[src/rtl/soc_riscv_termination_monitor.sv]
// Watches the per-core retirement trace, records sticky termination and exit codes, counts
// retirements, and ends the run as DONE, TIMEOUT or HANG until the next reset.
module soc_riscv_termination_monitor #(
  parameter int unsigned     NUM_CORES      = 1,
  parameter int unsigned     XLEN           = 32,
  parameter logic [XLEN-1:0] TERM_INSN      = XLEN'(32'h00100013),
  parameter int unsigned     CNT_W          = 32,
  parameter int unsigned     TIMEOUT_CYCLES = 0,
  parameter int unsigned     STALL_LIMIT    = 4096
) (
  input  logic                      clk_i,
  input  logic                      rst_i,
  input  logic [NUM_CORES-1:0]      trace_valid_i,
  input  logic [NUM_CORES*XLEN-1:0] trace_insn_i,
  input  logic [NUM_CORES*XLEN-1:0] trace_r3_i,
  input  logic                      cpu_stall_i,
  output logic [NUM_CORES-1:0]      termination_o,
  output logic [NUM_CORES*XLEN-1:0] exit_code_o,
  output logic [NUM_CORES*CNT_W-1:0] retired_o,
  output logic                      done_o,
  output logic                      timeout_o,
  output logic                      hang_o,
  output logic                      fail_o,
  output logic [1:0]                state_o
);

  typedef enum logic [1:0] {
    RUN     = 2'd0,
    DONE    = 2'd1,
    TIMEOUT = 2'd2,
    HANG    = 2'd3
  } state_e;

  localparam bit              TO_EN      = (TIMEOUT_CYCLES != 0);
  localparam bit              STALL_EN   = (STALL_LIMIT != 0);
  localparam logic [CNT_W-1:0] TO_LAST    = CNT_W'(TIMEOUT_CYCLES - 1);
  localparam logic [CNT_W-1:0] STALL_LAST = CNT_W'(STALL_LIMIT - 1);

  logic [NUM_CORES-1:0][XLEN-1:0]  insn;
  logic [NUM_CORES-1:0][XLEN-1:0]  r3;

  state_e                          state_q;
  logic [NUM_CORES-1:0]            term_q, term_d;
  logic [NUM_CORES-1:0][XLEN-1:0]  exit_q, exit_d;
  logic [NUM_CORES-1:0][CNT_W-1:0] ret_q, ret_d;
  logic [CNT_W-1:0]                cyc_q, cyc_d;
  logic [CNT_W-1:0]                idle_q, idle_d;
  logic                            done_q, timeout_q, hang_q, fail_q;

  logic [NUM_CORES-1:0]            active;
  logic [NUM_CORES-1:0]            hit;
  logic                            complete;
  logic                            idle_clr;
  logic                            to_hit;
  logic                            hang_hit;
  logic                            exit_nz;

  assign insn = trace_insn_i;
  assign r3   = trace_r3_i;

  // A core that has already terminated is invisible: no count, no capture, no progress.
  always_comb begin
    active  = trace_valid_i & ~term_q;
    hit     = '0;
    exit_d  = exit_q;
    ret_d   = ret_q;
    exit_nz = 1'b0;
    for (int i = 0; i < NUM_CORES; i++) begin
      hit[i] = active[i] && (insn[i] == TERM_INSN);
      if (hit[i]) begin
        exit_d[i] = r3[i];
      end
      if (active[i] && (ret_q[i] != '1)) begin
        ret_d[i] = ret_q[i] + CNT_W'(1);
      end
      exit_nz = exit_nz | (exit_d[i] != '0);
    end
    term_d   = term_q | hit;
    complete = &term_d;

    cyc_d    = (cyc_q == '1) ? cyc_q : cyc_q + CNT_W'(1);
    idle_clr = cpu_stall_i | (|active);
    if (idle_clr) begin
      idle_d = '0;
    end else begin
      idle_d = (idle_q == '1) ? idle_q : idle_q + CNT_W'(1);
    end

    to_hit   = TO_EN && (cyc_q == TO_LAST);
    hang_hit = STALL_EN && !idle_clr && (idle_q == STALL_LAST);
  end

  // Only RUN updates anything; the three exit states hold every register until reset.
  always_ff @(posedge clk_i) begin
    if (rst_i) begin
      state_q   <= RUN;
      term_q    <= '0;
      exit_q    <= '0;
      ret_q     <= '0;
      cyc_q     <= '0;
      idle_q    <= '0;
      done_q    <= 1'b0;
      timeout_q <= 1'b0;
      hang_q    <= 1'b0;
      fail_q    <= 1'b0;
    end else if (state_q == RUN) begin
      term_q <= term_d;
      exit_q <= exit_d;
      ret_q  <= ret_d;
      cyc_q  <= cyc_d;
      idle_q <= idle_d;
      if (complete) begin
        state_q <= DONE;
        done_q  <= 1'b1;
        fail_q  <= exit_nz;
      end else if (to_hit) begin
        state_q   <= TIMEOUT;
        timeout_q <= 1'b1;
        fail_q    <= 1'b1;
      end else if (hang_hit) begin
        state_q <= HANG;
        hang_q  <= 1'b1;
        fail_q  <= 1'b1;
      end
    end
  end

  assign termination_o = term_q;
  assign exit_code_o   = exit_q;
  assign retired_o     = ret_q;
  assign done_o        = done_q;
  assign timeout_o     = timeout_q;
  assign hang_o        = hang_q;
  assign fail_o        = fail_q;
  assign state_o       = state_q;

endmodule

[config.mk]
export PLATFORM = ihp-sg13g2
export DESIGN_NAME = soc_riscv_termination_monitor
export DESIGN_NICKNAME = d
export VERILOG_FILES = /design/src/rtl/soc_riscv_termination_monitor.sv
export SDC_FILE = /design/constraint.sdc
export NUM_CORES = 1
export LEC_CHECK = 0
export ABC_AREA = 1
export ABC_CLOCK_PERIOD_IN_PS = 3500
export BUFFER_PORTS_ARGS = -buffer_cell sg13g2_buf_4
export CAP_MARGIN = 20
export CORE_MARGIN = 24
export CORE_UTILIZATION = 55
export CTS_CLUSTER_SIZE = 6
export DETAILED_ROUTE_END_ITERATION = 12
export GPL_ROUTABILITY_DRIVEN = 0
export GPL_TIMING_DRIVEN = 0
export PLACE_DENSITY = 0.86
export SLEW_MARGIN = 40
export SYNTH_ARGS = -nofsm -noshare
export SYNTH_HDL_FRONTEND = slang
export SYNTH_SLANG_ARGS = --single-unit
[constraint.sdc]
create_clock -name clk_i -period 3.5 [get_ports clk_i]
set_clock_uncertainty 0.15 [all_clocks]
set_input_delay 0.35 -clock clk_i [delete_from_list [all_inputs] [get_ports clk_i]]
set_output_delay 0.35 -clock clk_i [all_outputs]
set_load 0.005 [all_outputs]
======== Word-level counts from Yosys, hierarchy flattened ========
Index checks and enable logic that the tools add are counted.
storage, ports and cells
  logic and storage cells ................. 39
  bits of input ports ..................... 68
  output and inout bits ................... 71
  register bits after elaboration ......... 102
operators by class
  multiplexer cells ....................... 7
  equality and inequality tests ........... 5
  add/subtract/negate cells ............... 2
  reduce and logical (&&, ||, !) cells .... 12
  bitwise gates (word level) .............. 5
operator list
  kind                     number
  $mux W32                 3
  $add A32 B1 Y32 const B  2
  $eq A32 B12 Y1 const B   1
  $eq A32 B21 Y1 const B   1
  $eq A32 B32 Y1 const B   1
  $ne A32 B32 Y1 const B   1
  $reduce_bool A32 Y1      1
  $reduce_and A2 Y1        4
  $mux W2                  2
  $logic_and A1 B1 Y1      3
  $reduce_and A3 Y1        1
  $logic_not A2 Y1         1
  $mux W1                  2
  $ne A2 B2 Y1 const B     1
  $not A1 Y1               2
  $or A1 B1 Y1             2
  $reduce_bool A2 Y1       1
  $and A1 B1 Y1            1
  $logic_not A1 Y1         1

======== Depth between registers and ports, before layout ========
Gate-level depths: netlist (run 1).
  word-level depth ........................ 7
  gate-level depth with buffers ........... 20

======== Worst setup path before layout (run 1) ========
No wires, ideal clock.
  kind .................................... register -> register
  start point ............................. register idle_q[0]
  end point ............................... register idle_q[0]
  cell stages (with the launch flop) ...... 18
  setup slack ............................. 0.929 ns
  required time ........................... 3.229 ns
  path buffers ............................ 2
  setup time .............................. 0.121 ns
  data arrival time ....................... 2.299 ns
  path through ............................ dfrbpq_1 -> nand3_1 -> nor3_2 -> nand4_1 -> nor3_2 -> nand4_1 -> nor3_2 -> nand4_1 -> nor3_2 -> nand4_1 -> nor3_2 -> nand4_1 -> nor3_2 -> nor2_1 -> buf_8 -> buf_16 -> a21oi_1 -> nor2b_1
between the ends
  longest elaborated chain between the ends .. 3
ends and longest elaborated chain
  item                                                      RTL line  text
  from (decl)                                               47        logic [CNT_W-1:0] idle_q, idle_d;
  from (signal assigned)                                    111       idle_q <= idle_d;
  $add A32 B1 Y32 / $eq A32 B32 Y1 (equally long branches)  86        idle_d = (idle_q == '1) ? idle_q : idle_q + CNT_W'(1);
  $mux W32 / $ne A2 B2 Y1 (equally long branches)           n/a
  $mux W32 / $reduce_and A2 Y1 (equally long branches)      n/a
Several ways; a longest one is shown, not always the timed one. The select of a mux whose other input is x is not followed.
A chain may end at the register's enable or synchronous reset.

======== Worst setup path in the final report (run 1) ========
  start point ............................. register idle_q[0]
  end point ............................... register idle_q[5]
Same word-level chain as after synthesis.

==> flow_summary_export.csv, run 1 <==
group,metric,value,unit
floorplanning,die_area,34000,µm²
pwr,power.density,170,nW/µm²
synthesis,synth_top_area_share,48.8,%
routing,ant_nets,0,
synthesis,synthFlopType,"dfrbpq_1",
timing,fmax,0.300,GHz
pwr,finalPower,2.34,mW
synthesis,synth_common_cells,"114 x a21oi_1, 102 x dfrbpq_1, 90 x nand2_1",
hold_path,hold_path_end,"idle_q[1]$_SDFFE_PP0P_",
critical_path,rr_worst_depth,20,
run_status,violations,"fanout limit",
timing,fin_tns_setup,0,ns
cells_and_area,n_antenna_cell,0,
hold_path,hp-start,"rst_i",
routing,drt_iter0_drc,393,
timing,hold_violations,0,
floorplanning,core,18000,µm²
timing,hold_slack,0.0952,ns
grt,grt-ovfl-total,0,
timing,drv_slew,0,
critical_path,start_kind,"flop",
critical_path,rrSetupSlack,0.17,ns
synthesis,synth_area,10200,µm²
critical_path,cp.arrival,3.40,ns
routing,dr.pass1.iters,5,
synthesis,netlist_top_cells_area,"dfrbpq_1 49%, a21oi_1 10%, nand2_1 6.4%",
floorplanning,rows,35,
hold_path,hold_depth,3,
timing,setup_viol,0,
timing,worst_pin_slew,0.284,ns
cells_and_area,drive_gt1_share,18.3,%
hold_path,hold_class,"in2reg",
timing,drv_fanout,1,
floorplanning,io_pins,139,
timing,fin_crit,3.33,ns
pwr,pwr-share-clk,28.0,%
critical_path,crit_fanout,8,
critical_path,crit_type,"reg2reg",
pwr,seq_power_share,67.5,%
clocking,cts-buffers-inserted,17,
placement,place_area,13200,µm²
synthesis,yosys_warnings,1,
routing,routedWlPerCell,25.0,µm
synthesis,synth.distinct_cells,30,
grt,grt_max_degree,17,
pwr,p_switching,0.351,mW
critical_path,reg2reg_to,"idle_q[5]$_SDFFE_PP0P_",
placement,dpl.hpwl,20700,µm
routing,drc,0,
pwr,internal_power,1.99,mW
routing,vias,5896,
cells_and_area,final_nets,1071,
job,maxCapViolations,0,
cells_and_area,syn2layout_area_growth,34.1,%
clocking,tritoncts,"done",
floorplanning,die_w,184,µm
timing,min_period_over_period,95.2,%
clocking,ctsLongestPathBuffers,2,
floorplanning,start_util,56.8,%
grt,track_usage,9.96,%
cells_and_area,fillers,772,
grt,grt_pass1_vias,5664,
clocking,ctsRootBufferMaster,"buf_4",
pwr,p_leak,369,nW
cells_and_area,final_cell_area,13700,µm²
critical_path,required,3.56,ns
routing,vias_per_cell,5.83,
timing,slew_headroom,88.7,%
critical_path,crit_path_end_kind,"flop",
synthesis,ys_seq_area_share,48.8,%
synthesis,synthCells,701,
clocking,htreeDepth,4,
synthesis,syn_area_per_cell,14.6,µm²
pwr,comb_power_share,4.5,%
routing,wirelength,25300,µm
placement,io_buffer_count,136,
clocking,cts.clk_slew.worst_paths,0.04,ns
synthesis,yosysMostFrequentCell,"a21oi_1",
synthesis,yosysTopAreaCell,"dfrbpq_1",
floorplanning,die_y,184,µm
clocking,cts.sinks,102,
pwr,irDropWorstVdd,3.91,mV
synthesis,yosys_register_bits,102,
run_status,status,"finished, violations left",
grt,grt_pass1_wl,38800,µm
grt,antenna_found_initial,0,
pwr,p_sw_share,15.0,%
critical_path,r2r-start,"idle_q[0]$_SDFFE_PP0P_",
clocking,clkLatencyLatePin,0.34,ns
floorplanning,nWellTaps,0,
-- power by group through the flow --
stage / combinational, mW / clock, mW / sequential (mW)
after global placement: 0.0946 / 0 / 1.60
after global routing: 0.114 / 0.710 / 1.58
after floorplan: 0.0440 / 0 / 1.60
after CTS: 0.102 / 0.664 / 1.58
after detailed placement: 0.101 / 0 / 1.60
final: 0.105 / 0.654 / 1.58
-- flip-flops by register name (all words and copies together) (netlist names) --
| name | count |
|---|---|
| done_o | 1 |
| exit_code_o | 32 |
| fail_o | 1 |
| hang_o | 1 |
| idle_q | 32 |
| retired_o | 32 |
| state_o | 2 |
| termination_o | 1 |
-- kinds of logic (layout without fill, tap and decap cells) --
| kind of cell | after synthesis | in the layout | synth area share (%) |
|---|---|---|---|
| compound gates | 157 | 157 | 14.1 |
| xor+xnor | 3 | 3 | 0.425 |
| buf+inv | 104 | 313 | 7.83 |
| flops | 102 | 102 | 48.8 |
| other cells | 2 | 103 | 0.142 |
| simple gates | 333 | 333 | 28.7 |
-- how the worst max path moves through the flow --
stage	from	to	cells after the start
floorplan	idle_q[0]$_SDFFE_PP0P_	idle_q[0]$_SDFFE_PP0P_	17
CTS	idle_q[0]$_SDFFE_PP0P_	idle_q[11]$_SDFFE_PP0P_	19
finish	idle_q[0]$_SDFFE_PP0P_	idle_q[5]$_SDFFE_PP0P_	20
global route	idle_q[0]$_SDFFE_PP0P_	idle_q[5]$_SDFFE_PP0P_	20
detailed placement	idle_q[0]$_SDFFE_PP0P_	idle_q[23]$_SDFFE_PP0P_	19
global placement	idle_q[0]$_SDFFE_PP0P_	idle_q[24]$_SDFFE_PP0P_	18
-- layout make-up --
cell class	instances	area (µm²)	area share (%)
clock inverters	10	54.4	0.396
multi-input cells	493	4430	32.2
plain buffers	41	459	3.34
flip-flops and latches	102	5000	36.4
repair buffers	182	2310	16.8
tie cells	103	748	5.44
clock buffers	17	392	2.85
inverters	63	343	2.50
-- stage by stage --
stage / setup WS, ns / utilization, % / instances
finish: 0.168 / 76.2 / 1011
detailed placement: -0.0848 / 73.2 / 973
global route: -0.0379 / 76.2 / 1011
floorplan: 0.929 / - / 802
CTS: 0.00387 / 75.8 / 1002
global placement: 0.552 / 71.8 / 938
-- repair_timing --
item | CTS | global route
setup buffers | 2 | 9
setup endpoints to repair | 16 | 31
resized for setup | 0 | 2
pin swaps | 2 | 7
hold endpoints to repair | 0 | 0
hold buffers | 0 | 0
-- cell usage in the layout (no fill, tap or decap), types with 23 or more instances in the layout --
master,instances
dfrbpq_1,102
o21ai_1,39
nand3_1,24
nor3_1,39
buf_4,139
buf_1,73
nor2b_1,45
nand4_1,23
a21oi_1,114
inv_1,73
nand2_1,90
tiehi,102
nor2_1,60
-- critical path, cell delays in order (launching register included) --
cell      delay, ns
dfrbpq_1       0.23
nand3_1        0.16
nor3_2         0.16
nand4_1        0.21
nor3_2         0.14
nand4_1        0.13
buf_2          0.12
nor3_2         0.13
nand4_1        0.19
nor3_2         0.16
nand4_1        0.23
nor3_2         0.15
nand4_1        0.21
nor2_2         0.13
nand2b_2       0.07
nand2_2        0.04
buf_8          0.08
buf_2          0.15
buf_16         0.11
buf_1          0.16
a21oi_1        0.10
-- metal layers --
| layer | vias up | GRT usage, % | wire length (µm) | share of wire [%] |
|---|---|---|---|---|
| Metal4 | 0 | 0.0662 | 1210 | 4.8 |
| Metal2 | 2704 | 25.1 | 12700 | 50 |
| Metal3 | 235 | 15.7 | 11400 | 45 |
| Metal1 | 2957 | - | - | - |
| Metal5 | - | 0 | 0 | 0 |
No activity file was read; power rests on OpenSTA's default activity.
==> inputs of run 2 (changes only) <==
--- a/config.mk
+++ b/config.mk
@@ -6,16 +6,16 @@
 export NUM_CORES = 1
 export LEC_CHECK = 0
 export ABC_AREA = 1
-export ABC_CLOCK_PERIOD_IN_PS = 3500
+export ABC_CLOCK_PERIOD_IN_PS = 3000
 export BUFFER_PORTS_ARGS = -buffer_cell sg13g2_buf_4
 export CAP_MARGIN = 20
 export CORE_MARGIN = 24
-export CORE_UTILIZATION = 55
+export CORE_UTILIZATION = 50
 export CTS_CLUSTER_SIZE = 6
 export DETAILED_ROUTE_END_ITERATION = 12
 export GPL_ROUTABILITY_DRIVEN = 0
 export GPL_TIMING_DRIVEN = 0
-export PLACE_DENSITY = 0.86
+export PLACE_DENSITY = 0.82
 export SLEW_MARGIN = 40
 export SYNTH_ARGS = -nofsm -noshare
 export SYNTH_HDL_FRONTEND = slang
==> constraint.sdc (replaced) <==
create_clock -name clk_i -period 3 [get_ports clk_i]
set_clock_uncertainty 0.15 [all_clocks]
set_input_delay 0.3 -clock clk_i [delete_from_list [all_inputs] [get_ports clk_i]]
set_output_delay 0.3 -clock clk_i [all_outputs]
set_load 0.005 [all_outputs]
==> flow_summary_export.csv, run 2 (synthesis results as in run 1) <==
group,metric,value,unit
run_status,status,"finished, violations left",
run_status,violations,"fanout limit, setup timing",
clocking,tritoncts,"done",
timing,drv_slew,0,
cells_and_area,fillers,783,
timing,fmax,0.304,GHz
cells_and_area,post-route-util,78.0,%
floorplanning,die_w,191,µm
critical_path,cp.arrival,3.31,ns
floorplanning,nWellTaps,0,
grt,grt-ovfl-total,0,
placement,io_buffer_count,136,
cells_and_area,final_nets,1168,
clocking,htreeDepth,4,
critical_path,start_kind,"flop",
routing,ant_nets,0,
grt,track_usage,9.71,%
routing,drc,0,
critical_path,required,3.03,ns
clocking,cts.sinks,102,
placement,dp.cells,973,
pwr,seq_power_share,57.6,%
clocking,cts-buffers-inserted,17,
clocking,ctsRootBufferMaster,"buf_8",
cells_and_area,n_antenna_cell,0,
grt,grt_pass1_wl,40800,µm
grt,antenna_found_initial,0,
pwr,p_switching,0.486,mW
timing,setup_viol,32,
clocking,clkLatencyLatePin,0.30,ns
hold_path,hold_class,"in2reg",
routing,dr.pass1.iters,5,
pwr,power.density,205,nW/µm²
routing,drt_iter0_drc,615,
routing,vias_per_cell,5.92,
routing,wl_metal3,13100,µm
critical_path,crit_path_end_kind,"flop",
pwr,p_sw_share,15.2,%
floorplanning,core,20000,µm²
cells_and_area,syn2layout_area_growth,52.4,%
clocking,cts.clk_slew.worst_paths,0.03,ns
routing,wl_metal4,2850,µm
timing,slew_headroom,89.2,%
pwr,pwr-share-clk,38.3,%
timing,drv_fanout,1,
clocking,ctsLongestPathBuffers,2,
cells_and_area,fin_cells,1108,
floorplanning,rows,37,
pwr,comb_power_share,4.1,%
floorplanning,io_pins,139,
timing,fin_crit,3.29,ns
timing,worst_pin_slew,0.271,ns
routing,vias,6556,
pwr,finalPower,3.21,mW
critical_path,crit_fanout,3,
floorplanning,start_util,51.2,%
routing,metal2Wirelength,14600,µm
floorplanning,die_area,36500,µm²
pwr,irDropWorstVdd,2.38,mV
grt,grt_max_degree,17,
cells_and_area,mostFrequentLayoutCell,"buf_1",
routing,wirelength,30500,µm
placement,dpl.hpwl,19400,µm
timing,rsz0062_at_grt,"true",
grt,grt_pass1_vias,6147,
pwr,p_leak,417,nW
pwr,internal_power,2.72,mW
routing,routedWlPerCell,27.5,µm
clocking,hold_buffers,0,
critical_path,crit_type,"reg2reg",
cells_and_area,final_cell_mix,"150 x buf_1, 137 x buf_4, 102 x tiehi, 100 x dfrbpq_1, 86 x a21oi_1",
timing,min_period_over_period,110,%
timing,hold_slack,0.0989,ns
cells_and_area,drive_gt1_share,26.0,%
job,maxCapViolations,0,
floorplanning,die_y,191,µm
timing,worst_slack,-0.288,ns
timing,hold_violations,0,
==> run 2: cell count changes in the layout (fill, tap and decap cells not counted), moves of 3 or more <==
| cell | before | now |
|---|---|---|
| buf_8 | 20 | 6 |
| a21oi_2 | 4 | 32 |
| buf_2 | 6 | 15 |
| buf_16 | 2 | 29 |
| nor2b_1 | 45 | 42 |
| nor3_1 | 39 | 33 |
| buf_1 | 73 | 150 |
| nor3_2 | 9 | 15 |
| nor2b_2 | 0 | 3 |
| nand2_2 | 3 | 44 |
| nand2_1 | 90 | 49 |
| a21oi_1 | 114 | 86 |
==> run 2: final timing paths <==
check	start	to	slack (ns)	cells past startpoint
max	idle_q[2]$_SDFFE_PP0P_	idle_q[29]$_SDFFE_PP0P_	-0.29	20
min	rst_i	idle_q[0]$_SDFFE_PP0P_	0.1	3
max reg2reg	idle_q[2]$_SDFFE_PP0P_	idle_q[29]$_SDFFE_PP0P_	-0.29	20
min reg2reg	hang_o$_SDFFE_PP0P_	hang_o$_SDFFE_PP0P_	0.16	2
==> run 2: what timing repair did <==
action	in CTS	in global routing
gates cloned	0	0
setup buffers	93	41
setup endpoints to repair	32	52
pin swaps	12	32
gates resized for setup	8	123
==> run 2: layout make-up <==
type	count	area, µm²	area share [%]
flip-flops and latches	102	5000	32.0
multi-input cells	493	4790	30.7
repair buffers	280	3410	21.9
clock buffers	17	749	4.80
tie cells	103	748	4.79
plain buffers	40	510	3.27
inverters	63	345	2.21
clock inverters	10	54.4	0.349
==> run 2: worst max-delay path, stage by stage, from the launching register on <==
cell	delay (ns)
dfrbpq_1	0.20
buf_1	0.10
inv_1	0.08
nor3_2	0.14
nand4_1	0.24
nor3_2	0.17
nand4_1	0.23
nor3_2	0.18
nand4_1	0.14
buf_2	0.13
nor3_2	0.14
nand4_1	0.13
buf_2	0.12
nor3_2	0.15
nand3_1	0.18
nor3_2	0.17
nand2_1	0.14
nor2b_1	0.14
o21ai_1	0.09
nand2_1	0.06
nor2_1	0.07
==> run 2: metrics by stage <==
stage          setup slack, ns  area, µm²  TNS (ns)
3_5_place_dp            -0.563      13200    -11.57
3_3_place_gp           -0.0217      12900    -0.141
4_1_cts                 0.0111      14700         0
5_1_grt                 -0.541      15600    -14.30
2_1_floorplan            0.429      11000         0
6_report                -0.288      15600     -5.96
==> run 2: metal layers <==
metal	share of wire, %	track usage, %	vias to the layer above
Metal5	0	0	-
Metal1	-	-	3150
Metal3	43	15.6	393
Metal2	48	23.9	3013
Metal4	9.3	0.344	0
==> run 2: power by group through the flow <==
stage,Sequential [mW],Clock (mW),Combinational [mW]
CTS,1.85,1.23,0.119
global route,1.85,1.29,0.141
detailed placement,1.86,0,0.117
floorplan,1.86,0,0.0513
finish,1.85,1.23,0.131
global placement,1.86,0,0.111
==> inputs of run 3 (changes only) <==
--- a/config.mk
+++ b/config.mk
@@ -9,11 +9,11 @@
 export ABC_CLOCK_PERIOD_IN_PS = 3000
 export BUFFER_PORTS_ARGS = -buffer_cell sg13g2_buf_4
 export CAP_MARGIN = 20
+export CORE_ASPECT_RATIO = 1.5
 export CORE_MARGIN = 24
 export CORE_UTILIZATION = 50
 export CTS_CLUSTER_SIZE = 6
 export DETAILED_ROUTE_END_ITERATION = 12
-export GPL_ROUTABILITY_DRIVEN = 0
 export GPL_TIMING_DRIVEN = 0
 export PLACE_DENSITY = 0.82
 export SLEW_MARGIN = 40
==> flow_summary_export.csv, run 3 (synthesis results as in run 1) <==
group,metric,value,unit
timing,min_period_over_period,103,%
clocking,cts-buffers-inserted,17,
critical_path,required,3.01,ns
placement,gp_congestion,0.562,
grt,grt_max_degree,17,
grt,track_usage,9.91,%
timing,setup_viol,13,
clocking,clkLatencyLatePin,0.31,ns
critical_path,crit_type,"reg2reg",
cells_and_area,final_nets,1152,
floorplanning,die_area,36800,µm²
job,maxCapViolations,0,
cells_and_area,n_antenna_cell,0,
timing,fin_crit,3.08,ns
routing,drc,0,
timing,worst_slack,-0.0769,ns
placement,dp.cells,973,
routing,drt_iter0_drc,491,
pwr,p_leak,411,nW
run_status,violations,"fanout limit, setup timing",
cells_and_area,syn2layout_area_growth,50.5,%
pwr,power.density,207,nW/µm²
clocking,ctsLongestPathBuffers,2,
grt,grt_pass1_wl,40800,µm
timing,hold_violations,0,
timing,rsz0062_at_grt,"true",
clocking,cts.clk_slew.worst_paths,0.03,ns
hold_path,hold_depth,3,
floorplanning,rows,45,
placement,place_area,13200,µm²
grt,grt-ovfl-total,0,
hold_path,hold_path_end,"idle_q[0]$_SDFFE_PP0P_",
critical_path,cp.arrival,3.09,ns
floorplanning,start_util,51.6,%
timing,fmax,0.325,GHz
floorplanning,io_pins,139,
timing,drv_slew,0,
routing,ant_nets,0,
cells_and_area,final_cell_mix,"137 x buf_4, 135 x buf_1, 102 x tiehi, 100 x dfrbpq_1, 93 x a21oi_1",
timing,worst_pin_slew,0.261,ns
grt,antenna_found_initial,0,
clocking,tritoncts,"done",
timing,drv_fanout,1,
cells_and_area,mostFrequentLayoutCell,"buf_4",
routing,dr.pass1.iters,5,
timing,slew_headroom,89.6,%
placement,io_buffer_count,136,
timing,fin_tns_setup,-0.313,ns
placement,dpl.hpwl,20100,µm
critical_path,reg2reg_to,"idle_q[6]$_SDFFE_PP0P_",
critical_path,r2r-start,"idle_q[2]$_SDFFE_PP0P_",
clocking,hold_buffers,0,
hold_path,hp-start,"rst_i",
clocking,ctsRootBufferMaster,"buf_8",
run_status,status,"finished, violations left",
floorplanning,core,19800,µm²
cells_and_area,final_cell_area,15400,µm²
routing,routedWlPerCell,26.6,µm
floorplanning,die_w,165,µm
critical_path,rrSetupSlack,-0.08,ns
routing,vias_per_cell,5.81,
floorplanning,nWellTaps,0,
routing,wirelength,29000,µm
pwr,irDropWorstVdd,3.69,mV
critical_path,crit_path_end_kind,"flop",
cells_and_area,fin_cells,1092,
clocking,htreeDepth,4,
floorplanning,die_y,223,µm
routing,vias,6345,
clocking,cts.sinks,102,
critical_path,rr_worst_depth,24,
cells_and_area,drive_gt1_share,25.5,%
critical_path,start_kind,"flop",
placement,preCtsSetupSlack,-0.655,ns
critical_path,crit_fanout,6,
hold_path,hold_class,"in2reg",
grt,grt_pass1_vias,5865,
-- run 3: changes by cell type in the layout (fill, tap and decap cells not counted), sizes merged --
cell,previous run,this run
buf,337,321
-- run 3: worst max path at each step --
stage	from	endpoint	slack (ns)	depth (start not counted)
global route	idle_q[2]$_SDFFE_PP0P_	idle_q[6]$_SDFFE_PP0P_	-0.27	24
global placement	idle_q[0]$_SDFFE_PP0P_	idle_q[26]$_SDFFE_PP0P_	-0.07	18
floorplan	idle_q[0]$_SDFFE_PP0P_	idle_q[0]$_SDFFE_PP0P_	0.43	17
CTS	idle_q[0]$_SDFFE_PP0P_	idle_q[26]$_SDFFE_PP0P_	0.01	21
finish	idle_q[2]$_SDFFE_PP0P_	idle_q[6]$_SDFFE_PP0P_	-0.08	24
detailed placement	idle_q[0]$_SDFFE_PP0P_	idle_q[26]$_SDFFE_PP0P_	-0.66	20
-- run 3: area by class of cell --
class                      instances  area, µm²
fill                             814       4420
timing repair buffer             264       3290
clock buffer                      17        749
multi-input combinational        493       4750
sequential                       102       5000
inverter                          63        343
clock inverter                    10       54.4
buffer                            40        488
tie                              103        748
-- run 3: what timing repair did --
item                       in CTS  in global routing
pin swaps                      15                 24
setup buffers                  85                 34
setup endpoints to repair      32                 62
gates resized for setup        16                106
-- run 3: metrics by stage --
step	total power, mW	hold slack, ns	util [%]
after detailed placement	1.98	0.141	66.5
after global placement	1.97	0.141	65.3
after CTS	3.19	0.0706	73.8
after floorplan	1.91	0.121	-
after global routing	3.27	0.0646	77.7
final	3.20	0.0873	77.7
-- run 3: power by group --
group / total (mW) / switching, mW / internal, mW
registers: 1.85 / 0.00139 / 1.84
clock network: 1.22 / 0.413 / 0.808
logic: 0.128 / 0.0617 / 0.0657
total: 3.20 / 0.476 / 2.72
-- run 3: routing by layer --
metal	up-vias	global-route usage, %	wire, µm
Metal1	3119	-	-
Metal2	2814	27.0	15400
Metal3	408	13.0	10500
Metal4	4	0.961	3190
Metal5	-	0	3
-- run 3: critical path, stage by stage (launching register included) --
cell and delay, ns:
dfrbpq_1 0.19, nand3_1 0.14, nor3_2 0.13, nand4_1 0.21
nor3_2 0.14, nand4_1 0.11, buf_2 0.12, nor3_2 0.08
buf_2 0.10, nand4_1 0.14, buf_1 0.11, nor3_2 0.10
nand4_1 0.17, nor3_2 0.14, nand4_1 0.11, buf_2 0.11
buf_8 0.08, nor3_2 0.09, nor2_2 0.05, buf_8 0.10
buf_1 0.09, buf_8 0.08, nand2_2 0.03, nand2_2 0.07
a21oi_2 0.10
